**src/rtl/a2d_spi_resp.sv**
```systemverilog
// SPI responder modelling an 8-channel 12-bit A2D converter: decodes channel-select
// frames on MOSI and returns the sample selected by the previous frame on MISO.
module a2d_spi_resp #(
  parameter int DATA_W  = 12,
  parameter int FRAME_W = 16,
  parameter int NUM_CH  = 8
) (
  input  logic                     clk,
  input  logic                     rst,
  input  logic                     SS_n,
  input  logic                     SCLK,
  input  logic                     MOSI,
  input  logic [NUM_CH*DATA_W-1:0] ch_data,
  output logic                     MISO,
  output logic [2:0]               chnl_sel,
  output logic                     cmd_vld,
  output logic                     frame_err,
  output logic [7:0]               frm_cnt
);

  localparam logic [4:0] FRAME_LEN = 5'(FRAME_W);
  localparam int         CH_LSB    = FRAME_W - 5;

  typedef enum logic [1:0] {RESYNC, IDLE, SHIFT} state_t;

  state_t               state;
  logic [2:0]           ss_sync;
  logic [2:0]           sclk_sync;
  logic [1:0]           mosi_sync;
  logic [1:0]           settle_cnt;
  logic [FRAME_W-1:0]   rx_shft;
  logic [FRAME_W-1:0]   tx_shft;
  logic [4:0]           bit_cnt;
  logic [FRAME_W-1:0]   rx_nxt;
  logic [4:0]           bit_cnt_nxt;
  logic [DATA_W-1:0]    ch_arr [NUM_CH];

  logic ss_fall, ss_rise, sclk_rise, sclk_fall;

  for (genvar k = 0; k < NUM_CH; k++) begin : g_unpack
    assign ch_arr[k] = ch_data[k*DATA_W +: DATA_W];
  end

  // Two-flop synchronisers; the third stage on SS_n/SCLK is only for edge detection.
  always_ff @(posedge clk) begin
    if (rst) begin
      ss_sync   <= 3'b111;
      sclk_sync <= 3'b000;
      mosi_sync <= 2'b00;
    end else begin
      ss_sync   <= {ss_sync[1:0], SS_n};
      sclk_sync <= {sclk_sync[1:0], SCLK};
      mosi_sync <= {mosi_sync[0], MOSI};
    end
  end

  assign ss_fall   =  ss_sync[2]   & ~ss_sync[1];
  assign ss_rise   = ~ss_sync[2]   &  ss_sync[1];
  assign sclk_rise = ~sclk_sync[2] &  sclk_sync[1];
  assign sclk_fall =  sclk_sync[2] & ~sclk_sync[1];

  // A rise coinciding with SS_n release must be counted before the end-of-frame check.
  always_comb begin
    // NOTE: defaults first so every path assigns these and no latch is inferred.
    rx_nxt      = rx_shft;
    bit_cnt_nxt = bit_cnt;
    if (sclk_rise) begin
      rx_nxt = {rx_shft[FRAME_W-2:0], mosi_sync[1]};
      if (bit_cnt != 5'd31) bit_cnt_nxt = bit_cnt + 5'd1;
    end
  end

  always_ff @(posedge clk) begin
    // NOTE: non-blocking assignments so every register updates from pre-edge values.
    if (rst) begin
      state      <= RESYNC;
      settle_cnt <= 2'd0;
      rx_shft    <= '0;
      tx_shft    <= '0;
      bit_cnt    <= 5'd0;
      chnl_sel   <= 3'd0;
      frm_cnt    <= 8'd0;
      cmd_vld    <= 1'b0;
      frame_err  <= 1'b0;
    end else begin
      cmd_vld   <= 1'b0;
      frame_err <= 1'b0;
      case (state)
        // Let the sync pipeline flush so a frame cut by reset never looks like a new one.
        RESYNC: begin
          if (settle_cnt != 2'd3)
            settle_cnt <= settle_cnt + 2'd1;
          else if (ss_sync[1] && ss_sync[2])
            state <= IDLE;
        end
        IDLE: begin
          if (ss_fall) begin
            tx_shft <= {{(FRAME_W-DATA_W){1'b0}}, ch_arr[chnl_sel]};
            bit_cnt <= 5'd0;
            state   <= SHIFT;
          end
        end
        SHIFT: begin
          rx_shft <= rx_nxt;
          bit_cnt <= bit_cnt_nxt;
          if (sclk_fall && bit_cnt != 5'd0)
            tx_shft <= {tx_shft[FRAME_W-2:0], 1'b0};
          if (ss_rise) begin
            state <= IDLE;
            if (bit_cnt_nxt == FRAME_LEN) begin
              chnl_sel <= rx_nxt[CH_LSB+2:CH_LSB];
              cmd_vld  <= 1'b1;
              frm_cnt  <= frm_cnt + 8'd1;
            end else begin
              frame_err <= 1'b1;
            end
          end
        end
        default: state <= RESYNC;
      endcase
    end
  end

  assign MISO = (state == SHIFT) ? tx_shft[FRAME_W-1] : 1'b0;

endmodule
```
**config.mk**
```make
export PLATFORM = asap7
export DESIGN_NAME = a2d_spi_resp
export DESIGN_NICKNAME = d
export VERILOG_FILES = /design/src/rtl/a2d_spi_resp.sv
export SDC_FILE = /design/constraint.sdc
export NUM_CORES = 1
export LEC_CHECK = 0
export ABC_CLOCK_PERIOD_IN_PS = 266
export BUFFER_PORTS_ARGS = -buffer_cell BUFx4_ASAP7_75t_R
export CAP_MARGIN = 20
export CORE_MARGIN = 1
export CORE_UTILIZATION = 42
export CORNER = BC
export CTS_CLUSTER_DIAMETER = 15
export DETAILED_ROUTE_END_ITERATION = 8
export PLACE_DENSITY = 0.67
export SKIP_LAST_GASP = 1
export SYNTH_ARGS = -nofsm -noshare
export SYNTH_HDL_FRONTEND = slang
export SYNTH_SLANG_ARGS = --single-unit
```
**constraint.sdc**
```tcl
# times in ps, capacitances in fF
create_clock -name clk -period 266 [get_ports clk]
set_input_delay 26.6 -clock clk [delete_from_list [all_inputs] [get_ports clk]]
set_output_delay 26.6 -clock clk [all_outputs]
set_load 5 [all_outputs]
```
==> impl_metrics.ini, run 1 <==
[pwr]
leakage_nw = 46.2
p_per_area_mw_per_mm2 = 10600
total_power_w = 0.000715
ir_worst_vdd_mv = 3.93

[routing]
num_vias = 4406
finalWirelength_mm = 1.26
vias_per_cell = 6.88
drt_iter0_drc = 104
ant_nets = 0
wire_per_inst_um = 1.96
drt_first_pass_iters = 4
drc_errors = 0

[cts]
cts.sinks = 60
cts_tree = built
clk_pin_slew_ps = 15
cts_setup_buffers = 0
cts_buffers = 9
root_buffer = BUFx4
htreeDepth = 3
clock_latency_ps = 45
clk_path_buf_depth = 2

[synth]
ys_async_sr_fraction = 0
synthCells = 448
synth_area_um2 = 53.3
synth_cell_type_count = 32
synth_seq_cells = 60
synthFlopType = DFFHQNx1
syn_nets = 549
yosysWarnings = 1
synth.avg_cell_area_um2 = 0.119
ys_seq_area_frac = 0.328

[worst_setup_path]
path_max_fanout = 26
worst_ep_required_time_ps = 239
start_kind = flop
critPathKind = flop to primary output
crit_path_end_kind = primary output
rrSetupSlack_ps = 54
critPathArrivalTime_ps = 211

[sta]
fin_worst_skew_ps = 2.82
fin_hold_ws_ps = 6.19
fin_setup_tns_ps = 0
setup_violations = 0
fin_crit_ps = 237
timing.fmax_mhz = 4210
hold_viol = 0
slew_violations = 0
rsz0062_at_grt = false
max_slew_margin = 0.643
worst_slew_pin_slew_ps = 114
timing.final.crit_share = 0.892

[floorplan]
start_util = 0.428
core_um2 = 124
die_y_um = 13.3
num_rows = 41
die_w_um = 13.3
die-area_um2 = 176
design.portCount = 115

[place]
port_buffers = 114
gp_congestion = 0.529
place_hpwl_um = 971

[worst_hold_path]
hold_path_class = primary input to flop

[job]
cap_violations = 0

[outcome]
status = completed

[cells_and_area]
drive_above_1_share = 0.439
final_cell_mix = 123 x BUFx4, 114 x NAND2x1, 59 x DFFHQNx1, 56 x INVx1, 37 x OA211x2
post-route-util = 0.543
syn_to_final_growth_pct = 26.7
diodes = 0
fill_cells = 690
nets = 654
final_common_cell = BUFx4

[global_routing]
grt_max_degree = 30
grt_pass1_vias = 4075
overflow = 0
grtUsageTotal = 0.0878
grt_pass1_wl_mm = 2.01
## worst max-delay path, cell delays in order, from the launching register on
cell and delay, ps:
DFFHQNx1 49, INVx1 22, NAND2x1 28, BUFx6f 28, NOR2x1 11, BUFx4 23
## metal layers
layer,vias to the layer above,GRT usage,wire length [um]
M6,0,0,0
M3,272,0.154,538
M2,2318,0.225,557
M5,0,0.0284,43
M7,-,0,0
M4,51,0.0256,117
M1,1765,-,-
## power breakdown
| group | internal (W) | total, W | switching, W |
|---|---|---|---|
| clock | 0.000147 | 0.000265 | 0.000118 |
| combinational | 0.0000647 | 0.000100 | 0.0000353 |
| sequential | 0.000345 | 0.000350 | 0.00000469 |
## path summary, 6_finish.rpt
| kind | from | end | cells after the start |
|---|---|---|---|
| hold / removal | rst | tx_shft[13]$_SDFFE_PP0P_ | 2 |
| setup / recovery | state[1]$_SDFFE_PP0P_ | MISO | 5 |
| hold reg to reg | ss_sync[0]$_SDFF_PP1_ | ss_sync[1]$_SDFF_PP1_ | 1 |
| setup reg to reg | chnl_sel[1]$_SDFFE_PP0P_ | tx_shft[6]$_SDFFE_PP0P_ | 6 |
## state kept, by name, summed over array words and instances, names as in the netlist, 2 cells and up
register    flops
settle_cnt      2
sclk_sync       3
rx_shft        14
tx_shft        16
mosi_sync       2
frm_cnt         8
state           2
ss_sync         3
chnl_sel        3
bit_cnt         5
## synth_stat cells (7+ instances only)
cell      instances  area (um^2)
OAI21x1          13         1.52
OA21x2           12         1.22
OR2x2             7        0.612
AO33x2           20         2.92
AOI21x1           8        0.933
OR3x1            10        0.875
AND2x2           14         1.22
DFFHQNx1         60         17.5
BUFx2            25         1.82
AO32x1            7        0.816
OA211x2          37         4.32
INVx1            56         2.45
NAND2x1         114         9.97
NOR2x1           10        0.875
AO21x1           10        0.875
OR4x1             7        0.714
## layout make-up
cell class | instances | area, um^2 | share of cell area
repair buffers | 126 | 12.7 | 0.188
flip-flops and latches | 60 | 17.5 | 0.259
clock buffers | 16 | 1.72 | 0.0255
well taps | 82 | 2.39 | 0.0354
multi-input cells | 299 | 30.7 | 0.454
inverters | 57 | 2.51 | 0.0372
## through the flow
| step | instances | cell area, um^2 | worst slack (ps) |
|---|---|---|---|
| 3_5_place_dp | 621 | 65.6 | 56.0 |
| 3_3_place_gp | 621 | 65.6 | 56.7 |
| 2_1_floorplan | 448 | 53.3 | 68.4 |
| 5_1_grt | 640 | 67.5 | 16.9 |
| 6_report | 640 | 67.5 | 28.6 |
| 4_1_cts | 640 | 67.5 | 28.5 |
## timing repair
action	CTS	global route
hold endpoints to repair	3	0
hold buffers	3	0
resized for setup	0	0
setup endpoints to repair	0	0
## cell families after synthesis
group                  Yosys count  synth area share
XOR/XNOR                         3           0.00903
AND/OR/NAND/NOR                183             0.313
buffers and inverters           89            0.0961
AO/OA/AOI/OAI                  113             0.253
flip-flops                      60             0.328
Power figures use the tool's default switching activity.
==> inputs of run 2 (changes only) <==
- CELL_PAD_IN_SITES_DETAIL_PLACEMENT: default -> 2
- CELL_PAD_IN_SITES_GLOBAL_PLACEMENT: default -> 2
- CORE_UTILIZATION: 42 -> 33
- HOLD_SLACK_MARGIN: default -> 15.0
- PLACE_DENSITY: 0.67 -> default
- PLACE_DENSITY_LB_ADDON: default -> 0.1
==> run 2 against run 1 <==
Clock power decreased by 4%. Fmax shrank 1.3%. Via count increased by 1.7%. Combinational power about the same. Register-to-register slack improved by 6 ps. Die area rose by 23%. Highest routed layer unchanged. Clock skew is 0.14 ps lower. Sequential power barely moved. Critical path depth is the same. Critical path type unchanged. Utilization decreased by 11 points. Final area is 0.93% higher.
==> impl_metrics.ini, run 2 (synthesis results as in run 1) <==
[routing]
drt_first_pass_iters = 4
vias_per_cell = 6.85
wire_per_inst_um = 2.24
ant_nets = 0
finalWirelength_mm = 1.46
drt_iter0_drc = 117
m4_wirelength_um = 101
drc_errors = 0
num_vias = 4480
wl_m2_um = 671
m3WireLength_um = 647

[pwr]
swShare = 0.240
pwr-share-seq = 0.495
intPower_w = 0.000537
p_per_area_mw_per_mm2 = 10400
comb_power_share = 0.144
p_sw_w = 0.000169
p_clk_frac = 0.361
ir_worst_vdd_mv = 2.84
leakage_nw = 46.4

[cts]
cts_setup_buffers = 0
cts.sinks = 60
cts_buffers = 9
cts_tree = built
clk_path_buf_depth = 2
root_buffer = BUFx4
clock_latency_ps = 45
htreeDepth = 3
clk_pin_slew_ps = 16

[global_routing]
grt_pass1_wl_mm = 2.27
grt_max_degree = 53
grt_use_m3 = 0.154
overflow = 0
m2_usage = 0.208
grt_busiest_layer = M2
grtUsageTotal = 0.0839
m4_usage = 0.0261
grt_pass1_vias = 4279

[sta]
worst_slew_pin_slew_ps = 136
rsz0062_at_grt = false
max_slew_margin = 0.574
timing.fmax_mhz = 4160
fin_crit_ps = 240
fin_setup_tns_ps = 0
fin_worst_skew_ps = 2.68
slew_violations = 0
timing.final.crit_share = 0.904
setup_violations = 0
hold_viol = 0

[floorplan]
num_rows = 46
core_um2 = 157
start_util = 0.339
die_y_um = 14.7
design.portCount = 115
die_w_um = 14.7
die-area_um2 = 216

[worst_setup_path]
crit_path_end_kind = primary output
critPathArrivalTime_ps = 214
path_max_fanout = 31
critPathLaunch = state[1]$_SDFFE_PP0P_
critPathKind = flop to primary output
reg2reg_from = bit_cnt[3]$_SDFFE_PP0P_
start_kind = flop
worst_ep_required_time_ps = 239

[cells_and_area]
syn_to_final_growth_pct = 27.9
largest_reg_flops = 16
reg_top3 = tx_shft (16), rx_shft (14), frm_cnt (8)
final_cell_mix = 123 x BUFx4, 114 x NAND2x1, 59 x DFFHQNx1, 56 x INVx1, 37 x OA211x2
drive_above_1_share = 0.443
diodes = 0
largest_register = tx_shft
nets = 659
instances_no_fill = 654
final_common_cell = BUFx4

[place]
placed_cells = 630
place_hpwl_mm = 1.12
port_buffers = 114
gp_congestion = 0.580

[job]
cap_violations = 0

[worst_hold_path]
hold_path_class = primary input to flop
holdCritStartpoint = SCLK

[outcome]
status = completed
-- run 2: worst paths after layout --
check	to	slack (ps)	cells after the start
hold reg to reg	ss_sync[1]$_SDFF_PP1_	29	1
setup / recovery	MISO	26	5
setup reg to reg	tx_shft[9]$_SDFFE_PP0P_	61	5
hold / removal	sclk_sync[0]$_SDFF_PP0_	21	4
-- run 2: cell type report --
class                   instances  area [um^2]
repair buffers                131         13.2
inverters                      57         2.51
multi-input cells             299         30.7
clock inverters                 3        0.248
flip-flops and latches         60         17.5
clock buffers                  12         1.34
well taps                      92         2.68
fillers                      1038         88.8
-- run 2: layer usage --
metal	vias to the layer above	share of wire
M1	1774	-
M2	2444	0.46
M3	201	0.44
M4	61	0.069
M5	0	0.030
M6	0	0
M7	-	0
-- run 2: power groups by stage --
stage	combinational, W	sequential, W	clock, W
final	0.000102	0.000350	0.000255
after global routing	0.000107	0.000350	0.000272
after CTS	0.000103	0.000350	0.000260
after detailed placement	0.0000993	0.000362	0
after global placement	0.0000981	0.000361	0
after floorplan	0.0000401	0.000360	0
-- run 2: timing repair --
action | in CTS | in global routing
endpoints found under the hold margin | 18 | 0
gates resized for setup | 0 | 0
setup endpoints to repair | 0 | 0
hold buffers | 9 | 0
-- run 2: metrics by stage --
stage | hold slack [ps] | setup WS (ps) | total power [W] | instance area (um^2) | util
final | 20.9 | 25.5 | 0.000707 | 68.1 | 0.434
after global routing | 17.0 | 14.4 | 0.000728 | 68.1 | 0.434
after CTS | 18.8 | 21.6 | 0.000712 | 68.1 | 0.434
after detailed placement | 31.0 | 52.8 | 0.000461 | 65.9 | 0.420
after global placement | 30.6 | 56.8 | 0.000460 | 65.9 | 0.420
after floorplan | 28.8 | 68.4 | 0.000400 | 53.3 | -
-- run 2: worst max-delay path, stage by stage (launching register included) --
cell      delay, ps
DFFHQNx1         50
INVx1            23
NAND2x1          12
BUFx3            38
NOR2x1           15
BUFx4            25
